[config.mk]
export PLATFORM = asap7
export DESIGN_NAME = sd_spi_link
export DESIGN_NICKNAME = d
export VERILOG_FILES = /design/src/rtl/sd_spi_link.sv
export SDC_FILE = /design/constraint.sdc
export NUM_CORES = 1
export LEC_CHECK = 0
export BUFFER_PORTS_ARGS = -buffer_cell BUFx4_ASAP7_75t_R
export CORE_MARGIN = 1.2
export CORE_UTILIZATION = 31
export CORNER = TC
export CTS_CLUSTER_SIZE = 40
export DETAILED_ROUTE_END_ITERATION = 10
export SLEW_MARGIN = 20
export SYNTH_ARGS = -nofsm -noshare
export SYNTH_HDL_FRONTEND = slang
export SYNTH_SLANG_ARGS = --single-unit
[constraint.sdc]
# times in ps, capacitances in fF
create_clock -name clk -period 1110 [get_ports clk]
set_input_delay 222 -clock clk [delete_from_list [all_inputs] [get_ports clk]]
set_output_delay 222 -clock clk [all_outputs]
set_load 2 [all_outputs]
[src/rtl/sd_spi_link.sv]
// SPI-mode responder for the SD disk manager: turns single-cycle request strobes
// into mode-0 SPI byte sequences and returns the card's reply byte with a rdy pulse.
module sd_spi_link #(
    parameter int CLK_DIV    = 4,
    parameter int POLL_MAX   = 8,
    parameter int INIT_BYTES = 10
) (
    input  logic        clk,
    input  logic        rst,
    input  logic [5:0]  cmdx,
    input  logic [31:0] argx,
    input  logic        start40x,
    input  logic        startx,
    input  logic        readit,
    input  logic        init,
    input  logic        closex,
    output logic [7:0]  out,
    output logic        rdy,
    output logic        sclk,
    output logic        mosi,
    input  logic        miso,
    output logic        cs_n
);

    localparam int            CW       = (CLK_DIV > 1) ? $clog2(CLK_DIV) : 1;
    localparam logic [CW-1:0] DIV_LAST = CW'(CLK_DIV - 1);
    localparam logic [7:0]    POLL_N   = 8'(POLL_MAX);
    localparam logic [7:0]    INIT_N   = 8'(INIT_BYTES);

    typedef enum logic [2:0] {
        S_IDLE, S_INIT, S_CMD, S_POLL_R1, S_WRBYTE, S_XFER, S_RDPOLL, S_CLOSE
    } state_t;

    state_t        state_q, state_d;
    logic [CW-1:0] cnt_q, cnt_d;
    logic [3:0]    ph_q, ph_d;
    logic [7:0]    bcnt_q, bcnt_d;
    logic [7:0]    tx_q, tx_d;
    logic [7:0]    rx_q, rx_d;
    logic [5:0]    cmd_q, cmd_d;
    logic [31:0]   arg_q, arg_d;
    logic          sclk_q, sclk_d;
    logic          mosi_q, mosi_d;
    logic          cs_n_q, cs_n_d;
    logic [7:0]    out_q, out_d;
    logic          rdy_q, rdy_d;

    logic          tick, fall_last, load, finish;
    logic [7:0]    load_byte, fin_out, bcnt_inc;

    function automatic logic [7:0] crc_byte(input logic [5:0] c);
        case (c)
            6'd0:    return 8'h95;
            6'd8:    return 8'h87;
            default: return 8'h01;
        endcase
    endfunction

    function automatic logic [7:0] frame_byte(input logic [2:0] idx, input logic [5:0] c,
                                              input logic [31:0] a);
        case (idx)
            3'd0:    return {2'b01, c};
            3'd1:    return a[31:24];
            3'd2:    return a[23:16];
            3'd3:    return a[15:8];
            3'd4:    return a[7:0];
            default: return crc_byte(c);
        endcase
    endfunction

    always_comb begin
        state_d   = state_q;
        cnt_d     = cnt_q;
        ph_d      = ph_q;
        bcnt_d    = bcnt_q;
        tx_d      = tx_q;
        rx_d      = rx_q;
        cmd_d     = cmd_q;
        arg_d     = arg_q;
        sclk_d    = sclk_q;
        mosi_d    = mosi_q;
        cs_n_d    = cs_n_q;
        out_d     = out_q;
        rdy_d     = 1'b0;
        load      = 1'b0;
        load_byte = 8'hFF;
        finish    = 1'b0;
        fin_out   = rx_q;
        tick      = (cnt_q == DIV_LAST);
        fall_last = tick && (ph_q == 4'd15);
        bcnt_inc  = bcnt_q + 8'd1;

        // Byte engine: even half-periods end in a rising edge (sample miso),
        // odd ones in a falling edge (shift next mosi bit out).
        if (state_q != S_IDLE) begin
            cnt_d = tick ? '0 : cnt_q + CW'(1);
            if (tick) begin
                ph_d   = ph_q + 4'd1;
                sclk_d = ~ph_q[0];
                if (!ph_q[0]) begin
                    rx_d = {rx_q[6:0], miso};
                end else begin
                    mosi_d = tx_q[6];
                    tx_d   = {tx_q[6:0], 1'b1};
                end
            end
        end

        case (state_q)
            S_IDLE: begin
                bcnt_d = 8'd0;
                if (init) begin
                    state_d = S_INIT;
                    cs_n_d  = 1'b1;
                    load    = 1'b1;
                end else if (closex) begin
                    state_d = S_CLOSE;
                    cs_n_d  = 1'b1;
                    load    = 1'b1;
                end else if (start40x && startx) begin
                    state_d   = S_WRBYTE;
                    cs_n_d    = 1'b0;
                    load      = 1'b1;
                    load_byte = argx[7:0];
                end else if (start40x) begin
                    state_d   = S_CMD;
                    cs_n_d    = 1'b0;
                    cmd_d     = cmdx;
                    arg_d     = argx;
                    load      = 1'b1;
                    load_byte = frame_byte(3'd0, cmdx, argx);
                end else if (startx && readit) begin
                    state_d = S_RDPOLL;
                    cs_n_d  = 1'b0;
                    load    = 1'b1;
                end else if (startx) begin
                    state_d = S_XFER;
                    cs_n_d  = 1'b0;
                    load    = 1'b1;
                end
            end
            S_INIT: if (fall_last) begin
                if (bcnt_inc == INIT_N) begin
                    finish = 1'b1;
                end else begin
                    bcnt_d = bcnt_inc;
                    load   = 1'b1;
                end
            end
            S_CMD: if (fall_last) begin
                if (bcnt_q == 8'd5) begin
                    state_d = S_POLL_R1;
                    bcnt_d  = 8'd0;
                    load    = 1'b1;
                end else begin
                    bcnt_d    = bcnt_inc;
                    load      = 1'b1;
                    load_byte = frame_byte(bcnt_inc[2:0], cmd_q, arg_q);
                end
            end
            S_POLL_R1: if (fall_last) begin
                if (!rx_q[7]) begin
                    finish = 1'b1;
                end else if (bcnt_inc == POLL_N) begin
                    finish  = 1'b1;
                    fin_out = 8'hFF;
                end else begin
                    bcnt_d = bcnt_inc;
                    load   = 1'b1;
                end
            end
            S_RDPOLL: if (fall_last) begin
                if (rx_q != 8'hFF || bcnt_inc == POLL_N) begin
                    finish = 1'b1;
                end else begin
                    bcnt_d = bcnt_inc;
                    load   = 1'b1;
                end
            end
            default: if (fall_last) finish = 1'b1;
        endcase

        // Loading on the final falling edge chains bytes with no idle cycle.
        if (load) begin
            cnt_d  = '0;
            ph_d   = 4'd0;
            sclk_d = 1'b0;
            tx_d   = load_byte;
            mosi_d = load_byte[7];
        end
        if (finish) begin
            state_d = S_IDLE;
            rdy_d   = 1'b1;
            out_d   = fin_out;
            mosi_d  = 1'b1;
            sclk_d  = 1'b0;
            cnt_d   = '0;
            ph_d    = 4'd0;
            bcnt_d  = 8'd0;
        end
    end

    always_ff @(posedge clk or posedge rst) begin
        if (rst) begin
            state_q <= S_IDLE;
            cnt_q   <= '0;
            ph_q    <= 4'd0;
            bcnt_q  <= 8'd0;
            tx_q    <= 8'hFF;
            rx_q    <= 8'h00;
            cmd_q   <= 6'd0;
            arg_q   <= 32'd0;
            sclk_q  <= 1'b0;
            mosi_q  <= 1'b1;
            cs_n_q  <= 1'b1;
            out_q   <= 8'h00;
            rdy_q   <= 1'b0;
        end else begin
            state_q <= state_d;
            cnt_q   <= cnt_d;
            ph_q    <= ph_d;
            bcnt_q  <= bcnt_d;
            tx_q    <= tx_d;
            rx_q    <= rx_d;
            cmd_q   <= cmd_d;
            arg_q   <= arg_d;
            sclk_q  <= sclk_d;
            mosi_q  <= mosi_d;
            cs_n_q  <= cs_n_d;
            out_q   <= out_d;
            rdy_q   <= rdy_d;
        end
    end

    assign out  = out_q;
    assign rdy  = rdy_q;
    assign sclk = sclk_q;
    assign mosi = mosi_q;
    assign cs_n = cs_n_q;

endmodule

# --- Word level (Yosys, flattened, before mapping) ---
# Index checks and enable logic that the tools add are counted.
word_totals:
  regBits: 82
  input_bits: 46
  word_cells: 156
op_classes:
  add_sub_neg: 3
  eq_ne: 25
  mux: 85
  n_bitwise: 4
  reduce_logical: 26
op_table:
  columns: ["op", "count"]
  rows:
  - ["2-to-1 mux 8 bit", 19]
  - ["case mux 8 bit (5 select lines)", 2]
  - ["2-to-1 mux 1 bit", 37]
  - ["2-to-1 mux 7 bit", 5]
  - ["case mux 8 bit (2 select lines)", 2]
  - ["2-to-1 mux 3 bit", 9]
  - ["!= test 3 bit, second input constant", 9]
  - ["equality test 8 x 4 -> 1 bit, second input constant", 2]
  - ["2-to-1 mux 4 bit", 4]
  - ["!= test 8 bit, second input constant", 2]
  - ["nonzero test 3 bit", 5]
  - ["equality test 3 x 2 -> 1 bit, second input constant", 4]
  - ["nonzero test 6 bit", 2]
  - ["AND reduction 3 bit", 3]
  - ["AND reduction 9 bit", 1]
  - ["adder 8 x 1 -> 8 bit, second input constant", 1]
  - ["equality test 8 x 3 -> 1 bit, second input constant", 1]
  - ["2-to-1 mux 2 bit", 4]
  - ["equality test 3 x 1 -> 1 bit, second input constant", 2]
  - ["equality test 3 bit, second input constant", 2]
  - ["equality test 6 x 4 -> 1 bit, second input constant", 1]
  - ["logical NOT 3 bit", 2]
  - ["logical NOT 6 bit", 1]
  - ["case mux 3 bit (2 select lines)", 1]
  - ["14 further kinds", 22]

# --- Logic depth before layout (Yosys ltp) ---
# Gate-level depths: netlist (run 1).
depth:
  word_depth: 9
  depth_mapped: 9
  ltp_nobuf: 7

# --- Worst setup path before layout (run 1) ---
# No wires, ideal clock.
synth_timing:
  path_kind: "input -> register"
  start: "input closex"
  end: "register arg_q[5]"
  setup_ps: 18.9
  t_arrival_ps: 403.0
  path_slack_ps: 688.1
  path_stages: 7
  path_cell_list: "NOR2x1 > AND3x1 > NAND2x1 > BUFx3 > BUFx3 > NAND2x1 > OA21x2"
synth_via:
  elab_chain_len: 2
synth_rtl:
  columns: ["element", "line", "text"]
  rows:
  - ["start: declaration", "16", "input logic closex,"]
  - ["inverter 1 bit (no line)", null, null]
  - ["AND reduction 5 bit (no line)", null, null]
  - ["end signal: assignment", "226", "arg_q <= arg_d;"]
  - ["end: declaration", "41", "logic [31:0] arg_q, arg_d;"]
# Every way passes these cells.
# A chain may end at the register's enable or synchronous reset.

# --- Worst setup path in the final report (run 1) ---
layout_timing:
  start: "input closex"
  end: "register arg_q[29]"
# Same word-level chain as after synthesis.

==> results by group, run 1 <==
Clocking
  • Clk Latency, worst-skew pair: 65 ps
  • H-tree depth: 3
  • CTS Root Cell: BUFx4
  • Clock-pin slew on the worst setup and hold paths: 24 ps
  • Post-CTS setup buffer count: 0
  • Post-CTS resize count: 0
  • Clock sinks: 81
  • TritonCTS clock tree: done
  • Hold Buf Count CTS: 0
  • Maximum clock insertion buffer count: 2
  • TritonCTS Buffers: 9

Yosys
  • Post-Syn Instances: 450
  • Synth area leader: DFFASRHQNx1
  • FF+latch count, synth: 81
  • Synth top area share: 0.467
  • Post-synth ARST share: 1.00
  • Cell area after synthesis: 65.7 um2
  • Main flop type after synthesis: DFFASRHQNx1
  • Yosys warns: 1
  • Synth top area cells: DFFASRHQNx1 47%, OA21x2 7.6%, NAND2x1 6.4%
  • Mean area per synthesized cell: 0.146 um2
  • Register area share after synthesis: 0.467
  • Distinct cells, synth: 37

Die
  • Die Height: 17.0 um
  • Die Wd: 17.0 um
  • Core Area: 207 um2
  • Row Count: 53
  • Initial Utilization: 0.317
  • Ports: 58
  • Die ar.: 288 um2

Critical path
  • Reg-to-reg setup timing slack: 583 ps
  • Critical path type: input pin to register
  • Crit path required time: 1156 ps
  • Reg2reg start: state_q[1]$_DFFE_PP0P_
  • R2R cell count: 6
  • Worst Setup Start Kind: input pin
  • Crit. End Element: register
  • Critical R2R Capture: arg_q[29]$_DFFE_PP0P_
  • Critical Path AT: 595 ps
  • CP Max Fanout: 45

Routing
  • WL M3: 699 um
  • Wire per inst: 2.01 um
  • Initial drt markers: 137
  • DRC violations left: 0
  • DRT M2 WL: 537 um
  • 1st-pass router iterations: 4
  • Vias after detailed routing: 4716
  • M4 WL: 117 um
  • Post-route ant nets: 0
  • WL final: 1.38 mm
  • Via density per instance: 6.87

Global route
  • Global route overflow: 0
  • GRT Resource Usage Total: 0.0595
  • Pin count of the biggest net entering global routing: 54
  • Vias in the first global route: 4449
  • First-pass GRT wire length: 2.21 mm

Pwr
  • Peak VDD IR: 546 uV
  • LEAKAGE: 0.0683 uW
  • Power share of the combinational group: 0.080
  • PD cells: 1650 mW/mm2
  • Part of the power in registers: 0.495
  • NetSw: 36.5 uW
  • Internal: 92.2 uW
  • Switching share of power: 0.283
  • Share of total power in the clock network: 0.425

Worst hold path
  • Hold Path End: tx_q[1]$_DFFE_PP1P_
  • Hold path start: tx_q[1]$_DFFE_PP1P_
  • HP Class: register to register
  • Hold path cells: 1

Timing
  • Hold slack: 55.6 ps
  • RSZ-0062 raised after global routing: false
  • Skew final: 4.07 ps
  • Final setup vio count: 0
  • Final Hold Fails: 0
  • Setup_tns: 0 ps
  • Max Fclk: 1.82 GHz
  • Max Slew Vio Count: 0
  • Clock period minus final worst setup slack: 549 ps
  • Crit share post-route: 0.495
  • Slew HR: 0.342
  • Slew @ Worst Pin: 211 ps

Place
  • PortBufs: 57
  • Placed Instances: 670
  • HPWL Detailed: 1.03 mm
  • Final Wtd Congestion: 0.552

Finish
  • Nets: 621
  • Fin cells: 686
  • Antenna cells: 0
  • Area grow syn2layout: 18.5%
  • Share of cells above drive strength 1: 0.324
  • Final core occ: 0.376

Job
  • Max-cap violations: 0

Outcome
  • Outcome: finished clean
==> critical path, stage by stage <==
cell and delay [ps]:
BUFx4 25, NOR2x1 20, AND3x1 65, NAND2x1 94
BUFx3 86, NAND2x1 30, OA21x2 26
==> metal layers <==
layer  up-vias  share of wire  track usage
M1        1751              -            -
M2        2669           0.39        0.133
M3         263           0.51        0.122
M4          33          0.085       0.0215
M5           0          0.020       0.0138
M6           0              0            0
M7           -              0            0
==> cells by family after synthesis <==
family	after synthesis	share of synthesized area
compound gates	154	0.266
xor+xnor	3	0.00732
buf+inv	66	0.0608
flops	81	0.467
other cells	1	0.000665
simple gates	145	0.198
==> flip-flops by register name (all words and copies together), names as in the netlist, 2 cells and up <==
signal and cells:
tx_q 7, rx_q 8, arg_q 32, ph_q 4, state_q 3, cnt_q 2, cmd_q 6, out 8
bcnt_q 8
==> synth_stat cells, types with 2 or more instances <==
cell type    instances
INVx1               38
BUFx2               18
OAI22x1              7
AO221x1              3
AOI21x1             19
OR4x1                7
AO32x1              12
OR3x1               10
XOR2x2               3
AND4x1               2
DFFASRHQNx1         81
OR2x2               10
AOI22x1              2
OA222x2              4
OAI21x1              8
NOR2x1              14
AND3x1              26
AND2x2              22
OA21x2              49
AND5x1               3
OA211x2             10
AO21x2               3
AOI211x1             2
OA22x2               4
BUFx4f               3
NAND2x1             48
BUFx6f               2
BUFx3                3
INVx2                2
AO21x1              28
==> power by group through the flow <==
stage                     sequential (uW)  clock, uW  combinational [uW]
after detailed placement             65.8          0                10.3
after global routing                 63.8       58.4                11.0
final                                63.7       54.7                10.3
after floorplan                      65.9          0                4.83
after global placement               65.8          0                10.2
after CTS                            63.8       55.7                10.3
==> cell usage in the layout, fill, tap and decap left out, types with 10 or more instances in the layout <==
cell / synthesis / layout
NAND2x1: 48 / 48
OA211x2: 10 / 10
AND2x2: 22 / 22
AO32x1: 12 / 12
AO21x1: 28 / 28
DFFASRHQNx1: 81 / 81
TIEHIx1: 1 / 81
OR2x2: 10 / 10
BUFx4: 0 / 66
OA21x2: 49 / 49
INVx1: 38 / 37
AOI21x1: 19 / 19
NOR2x1: 14 / 14
OR3x1: 10 / 10
AND3x1: 26 / 26
==> through the flow <==
step           area [um2]  worst slack (ps)  power [uW]
6_report             77.9               561         129
5_1_grt              77.9               552         133
4_1_cts              77.9               576         130
3_5_place_dp         76.2               506        76.1
3_3_place_gp         76.2               514        76.0
2_1_floorplan        69.2               565        70.7
==> worst max-delay path by stage <==
stage                      start                    end  slack (ps)
after floorplan              rst       cs_n$_DFFE_PP1P_         565
after detailed placement  closex  arg_q[29]$_DFFE_PP0P_         506
final                     closex  arg_q[29]$_DFFE_PP0P_         561
after CTS                 closex  arg_q[29]$_DFFE_PP0P_         576
after global routing      closex  arg_q[29]$_DFFE_PP0P_         552
after global placement    closex  arg_q[12]$_DFFE_PP0P_         514
==> layout make-up <==
| cell class | instances | area (um2) |
|---|---|---|
| fillers | 1013 | 129 |
| multi-input cells | 302 | 31.0 |
| repair buffers | 60 | 6.08 |
| tie cells | 81 | 3.54 |
| well taps | 106 | 3.09 |
| inverters | 40 | 1.79 |
| flip-flops and latches | 81 | 30.7 |
| clock buffers | 13 | 1.44 |
| clock inverters | 3 | 0.277 |
Note: power is estimated with default switching activity, not from simulation.
==> inputs of run 2 (changes only) <==
==> constraint.sdc (replaced) <==
# times in ps, capacitances in fF
create_clock -name clk -period 540 [get_ports clk]
set_input_delay 108 -clock clk [delete_from_list [all_inputs] [get_ports clk]]
set_output_delay 108 -clock clk [all_outputs]
set_load 2 [all_outputs]
==> results by group, run 2 (synthesis results as in run 1) <==
Routing
  • 1st-pass router iterations: 4 (unchanged)
  • Wire per inst: 2.04 um (+1.1%)
  • Via density per instance: 6.87 (-0.12%)
  • WL final: 1.40 mm (+1.6%)
  • Vias after detailed routing: 4731 (+0.32%)
  • Initial drt markers: 108 (-21%)
  • DRC violations left: 0 (unchanged)
  • Post-route ant nets: 0 (unchanged)

Finish
  • Leading cell types in the layout, fill and taps excluded: 81 x DFFASRHQNx1, 81 x TIEHIx1, 66 x BUFx4
  • Register name with the most flops: arg_q
  • Final non-filler cell area: 78.3 um2 (+0.54%)
  • Antenna cells: 0 (unchanged)
  • Nets: 624 (+0.48%)
  • Share of cells above drive strength 1: 0.328 (+0.00348)
  • Area grow syn2layout: 19.2%
  • Max reg flops: 32 (unchanged)

Clocking
  • TritonCTS Buffers: 9 (unchanged)
  • H-tree depth: 3 (unchanged)
  • Clock-pin slew on the worst setup and hold paths: 26 ps (+2 ps)
  • Clk Latency, worst-skew pair: 66 ps (about the same)
  • CTS Root Cell: BUFx4
  • Hold Buf Count CTS: 0 (unchanged)
  • Maximum clock insertion buffer count: 2 (unchanged)
  • TritonCTS clock tree: done
  • Clock sinks: 81 (unchanged)
  • Post-CTS resize count: 0 (unchanged)
  • Post-CTS setup buffer count: 0 (unchanged)

Critical path
  • Critical path type: register to register
  • Crit path required time: 585 ps (-571 ps)
  • CP Max Fanout: 69 (+53%)
  • CP startpoint: state_q[1]$_DFFE_PP0P_
  • Critical R2R Capture: tx_q[5]$_DFFE_PP1P_
  • Worst Setup Start Kind: register
  • Worst Setup EP: tx_q[5]$_DFFE_PP1P_
  • R2R cell count: 7 (+1)
  • Reg2reg start: state_q[1]$_DFFE_PP0P_
  • Reg-to-reg setup timing slack: 92 ps (-491 ps)
  • Crit. End Element: register
  • Critical Path AT: 493 ps (-103 ps)

Global route
  • GRT Resource Usage Total: 0.0606 (+0.00115)
  • First-pass GRT wire length: 2.24 mm (+0.99%)
  • Global route overflow: 0 (unchanged)
  • Pin count of the biggest net entering global routing: 70 (+30%)
  • Vias in the first global route: 4374 (-1.7%)

Timing
  • RSZ-0062 raised after global routing: false
  • PnR worst setup slack: 92.3 ps (-468 ps)
  • Final setup vio count: 0 (unchanged)
  • Crit share post-route: 0.829
  • Skew final: 5.17 ps (+1.10 ps)
  • Clock period minus final worst setup slack: 448 ps
  • Max Fclk: 2.23 GHz
  • Slew HR: 0.361 (+0.0196)
  • Hold slack: 55.5 ps (-0.0747 ps)
  • Slew @ Worst Pin: 204 ps (-6.26 ps)
  • Max Slew Vio Count: 0 (unchanged)
  • Setup_tns: 0 ps (unchanged)
  • Final Hold Fails: 0 (unchanged)

Pwr
  • PD cells: 3420 mW/mm2 (+110%)
  • LEAKAGE: 0.0692 uW (+1.4%)
  • Total chip power: 268 uW (+110%)
  • Peak VDD IR: 905 uV (+66%)

Worst hold path
  • Hold path start: tx_q[6]$_DFFE_PP1P_
  • HP Class: register to register

Die
  • Initial Utilization: 0.317 (unchanged)
  • Core Area: 207 um2 (unchanged)
  • Ports: 58 (unchanged)
  • Die ar.: 288 um2 (unchanged)
  • Die Height: 17.0 um (unchanged)
  • Die Wd: 17.0 um (unchanged)
  • Row Count: 53 (unchanged)

Job
  • Max-cap violations: 0 (unchanged)

Place
  • Pre-CTS setup slack: 129 ps (-377 ps)
  • PortBufs: 57 (unchanged)
  • Final Wtd Congestion: 0.567 (+2.8%)
  • HPWL Detailed: 1.04 mm (+1.7%)
  • Post-DP Area: 76.6 um2 (+0.50%)

Outcome
  • Outcome: finished clean
run 2: changes by cell type in the layout (fill, tap and decap cells not counted), sizes merged:
cell  delta
INV      +2
BUF      +1
run 2: worst min-delay path by stage:
stage                                      to  slack (ps)  depth (start not counted)
final                     tx_q[6]$_DFFE_PP1P_          56                          1
after detailed placement  tx_q[6]$_DFFE_PP1P_          57                          1
after global routing      tx_q[6]$_DFFE_PP1P_          57                          1
after global placement    tx_q[6]$_DFFE_PP1P_          57                          1
after floorplan           tx_q[6]$_DFFE_PP1P_          54                          1
after CTS                 tx_q[6]$_DFFE_PP1P_          56                          1
run 2: layout make-up:
type	instances	area, um2
Multi-Input combinational cell	302	31.0
Sequential cell	81	30.7
Clock buffer	11	1.33
Tie cell	81	3.54
Tap cell	106	3.09
Clock inverter	5	0.437
Timing Repair Buffer	63	6.46
Inverter	40	1.79
Fill cell	1021	129
run 2: through the flow:
stage / std cells / util
2_1_floorplan: 530 / -
3_3_place_gp: 673 / 0.370
3_5_place_dp: 673 / 0.370
4_1_cts: 689 / 0.378
5_1_grt: 689 / 0.378
6_report: 689 / 0.378
run 2: layer usage:
metal	up-vias	track usage	wire, um
M7	-	0	0
M1	1757	-	-
M3	236	0.121	699
M6	0	0	0
M5	0	0.0159	30
M2	2705	0.141	577
M4	33	0.0182	97
run 2: power by group:
part	leakage, uW	switching [uW]	internal [uW]
sequential	0.0147	1.07	130
clock	0.00220	65.7	50.2
combinational	0.0524	12.1	9.31
run 2: worst max-delay path: stages (launching register included):
cell,delay (ps)
DFFASRHQNx1,93
AND3x1,60
AND3x1,59
NAND2x1,28
BUFx6f,39
NOR2x1,41
AO221x1,41
OAI22x1,15
==> inputs of run 3 (changes only) <==
==> constraint.sdc (replaced) <==
# times in ps, capacitances in fF
create_clock -name clk -period 430 [get_ports clk]
set_input_delay 86 -clock clk [delete_from_list [all_inputs] [get_ports clk]]
set_output_delay 86 -clock clk [all_outputs]
set_load 2 [all_outputs]
==> results by group, run 3 (synthesis results as in run 1) <==
Routing
  • 1st-pass router iterations: 4 (unchanged)
  • Initial drt markers: 198 (+83%)
  • Via density per instance: 6.84 (-0.44%)
  • Vias after detailed routing: 4724 (-0.15%)
  • DRC violations left: 0 (unchanged)
  • WL final: 1.37 mm (-2.7%)
  • Post-route ant nets: 0 (unchanged)
  • Wire per inst: 1.98 um (-3.0%)

Critical path
  • Critical path type: register to register
  • Worst Setup Start Kind: register
  • CP Max Fanout: 63 (-8.7%)
  • Critical Path AT: 416 ps (-76 ps)
  • Crit. End Element: register
  • Crit path required time: 480 ps (-105 ps)
  • Reg2reg start: state_q[1]$_DFFE_PP0P_
  • Reg-to-reg setup timing slack: 63 ps (-29 ps)
  • Critical R2R Capture: arg_q[10]$_DFFE_PP0P_
  • R2R cell count: 6 (-1)

Clocking
  • Maximum clock insertion buffer count: 2 (unchanged)
  • Clock sinks: 81 (unchanged)
  • TritonCTS Buffers: 9 (unchanged)
  • Hold Buf Count CTS: 0 (unchanged)
  • Clk Latency, worst-skew pair: 67 ps (about the same)
  • Post-CTS resize count: 0 (unchanged)
  • H-tree depth: 3 (unchanged)
  • CTS Root Cell: BUFx4
  • Post-CTS setup buffer count: 0 (unchanged)
  • Clock-pin slew on the worst setup and hold paths: 29 ps (+3 ps)
  • TritonCTS clock tree: done

Timing
  • PnR worst setup slack: 63.5 ps (-28.8 ps)
  • Final setup vio count: 0 (unchanged)
  • Skew final: 5.91 ps (+0.740 ps)
  • Clock period minus final worst setup slack: 367 ps (-81.2 ps)
  • Setup_tns: 0 ps (unchanged)
  • Slew @ Worst Pin: 186 ps (-18.4 ps)
  • Max Slew Vio Count: 0 (unchanged)
  • Crit share post-route: 0.852 (+0.0233)
  • Slew HR: 0.419 (+0.0574)
  • Final Hold Fails: 0 (unchanged)
  • Max Fclk: 2.73 GHz (+22%)
  • Hold slack: 44.2 ps (-11.4 ps)
  • RSZ-0062 raised after global routing: false

Place
  • Final Wtd Congestion: 0.581 (+2.3%)
  • HPWL Detailed: 1.01 mm (-3.5%)
  • Pre-CTS setup slack: 77.1 ps (-52.2 ps)
  • Post-DP Area: 76.7 um2 (+0.23%)
  • PortBufs: 57 (unchanged)

Die
  • Die Height: 17.0 um (unchanged)
  • Ports: 58 (unchanged)
  • Initial Utilization: 0.317 (unchanged)
  • Die ar.: 288 um2 (unchanged)
  • Die Wd: 17.0 um (unchanged)
  • Core Area: 207 um2 (unchanged)
  • Row Count: 53 (unchanged)

Finish
  • Register name with the most flops: arg_q
  • Max reg flops: 32 (unchanged)
  • Nets: 626 (+0.32%)
  • Fill count: 995 (-2.5%)
  • Area grow syn2layout: 19.5%
  • Leading cell types in the layout, fill and taps excluded: 81 x DFFASRHQNx1, 81 x TIEHIx1, 66 x BUFx4
  • Antenna cells: 0 (unchanged)
  • Final non-filler cell area: 78.5 um2 (+0.22%)
  • Share of cells above drive strength 1: 0.330 (+0.00230)

Pwr
  • LEAKAGE: 0.0697 uW (+0.73%)
  • PD cells: 4310 mW/mm2 (+26%)
  • Peak VDD IR: 1460 uV (+62%)

Global route
  • Global route overflow: 0 (unchanged)
  • Vias in the first global route: 4288 (-2.0%)
  • Pin count of the biggest net entering global routing: 82 (+17%)
  • First-pass GRT wire length: 2.20 mm (-1.8%)
  • GRT Resource Usage Total: 0.0594 (-0.00120)

Job
  • Max-cap violations: 0 (unchanged)

Outcome
  • Outcome: finished clean

Worst hold path
  • Hold Path End: arg_q[13]$_DFFE_PP0P_
  • HP Class: input pin to register
  • Hold path cells: 2 (+1)
  • Hold path start: argx[13]
[run 3: cell types whose count changed in the layout (fill, tap and decap cells not counted), sizes merged]
cell  before  now
BUF       74   76
[run 3: per-stage QoR]
stage,utilization,cells,power (uW)
4_1_cts,0.379,691,340
6_report,0.379,691,338
3_5_place_dp,0.371,675,197
2_1_floorplan,-,530,183
5_1_grt,0.379,691,349
3_3_place_gp,0.371,675,196
[run 3: worst max-delay path: stages (launching register included)]
cell	delay [ps]
DFFASRHQNx1	93
AND3x1	40
AND3x1	35
NAND2x1	35
BUFx6f	43
NAND2x1	35
OA21x2	27
[run 3: per-layer routing]
metal | global-route usage | up-vias | wire length, um
M1 | - | 1761 | -
M4 | 0.0223 | 43 | 119
M6 | 0 | 0 | 0
M7 | 0 | - | 0
M2 | 0.137 | 2649 | 538
M3 | 0.116 | 271 | 669
M5 | 0.0156 | 0 | 39
[run 3: power by group]
part           internal [uW]  switching [uW]
clock network           63.1            83.9
registers                163            1.30
logic                   11.5            15.1
[run 3: final cells by class]
| class | count | area (um2) | area share |
|---|---|---|---|
| Timing Repair Buffer | 65 | 6.63 | 0.0845 |
| Tie cell | 81 | 3.54 | 0.0451 |
| Clock inverter | 5 | 0.437 | 0.00557 |
| Sequential cell | 81 | 30.7 | 0.391 |
| Tap cell | 106 | 3.09 | 0.0394 |
| Multi-Input combinational cell | 302 | 31.0 | 0.395 |
| Clock buffer | 11 | 1.33 | 0.0169 |
| Inverter | 40 | 1.79 | 0.0228 |
[run 3: worst max-delay path by stage]
stage                                       end  depth (start not counted)                    from
after floorplan                cs_n$_DFFE_PP1P_                          1                     rst
after global placement       out[3]$_DFFE_PP0P_                          7  state_q[0]$_DFFE_PP0P_
after detailed placement  arg_q[23]$_DFFE_PP0P_                          5                  startx
after CTS                    out[3]$_DFFE_PP0P_                          7  state_q[0]$_DFFE_PP0P_
after global routing         out[3]$_DFFE_PP0P_                          7  state_q[0]$_DFFE_PP0P_
final                     arg_q[10]$_DFFE_PP0P_                          6  state_q[1]$_DFFE_PP0P_
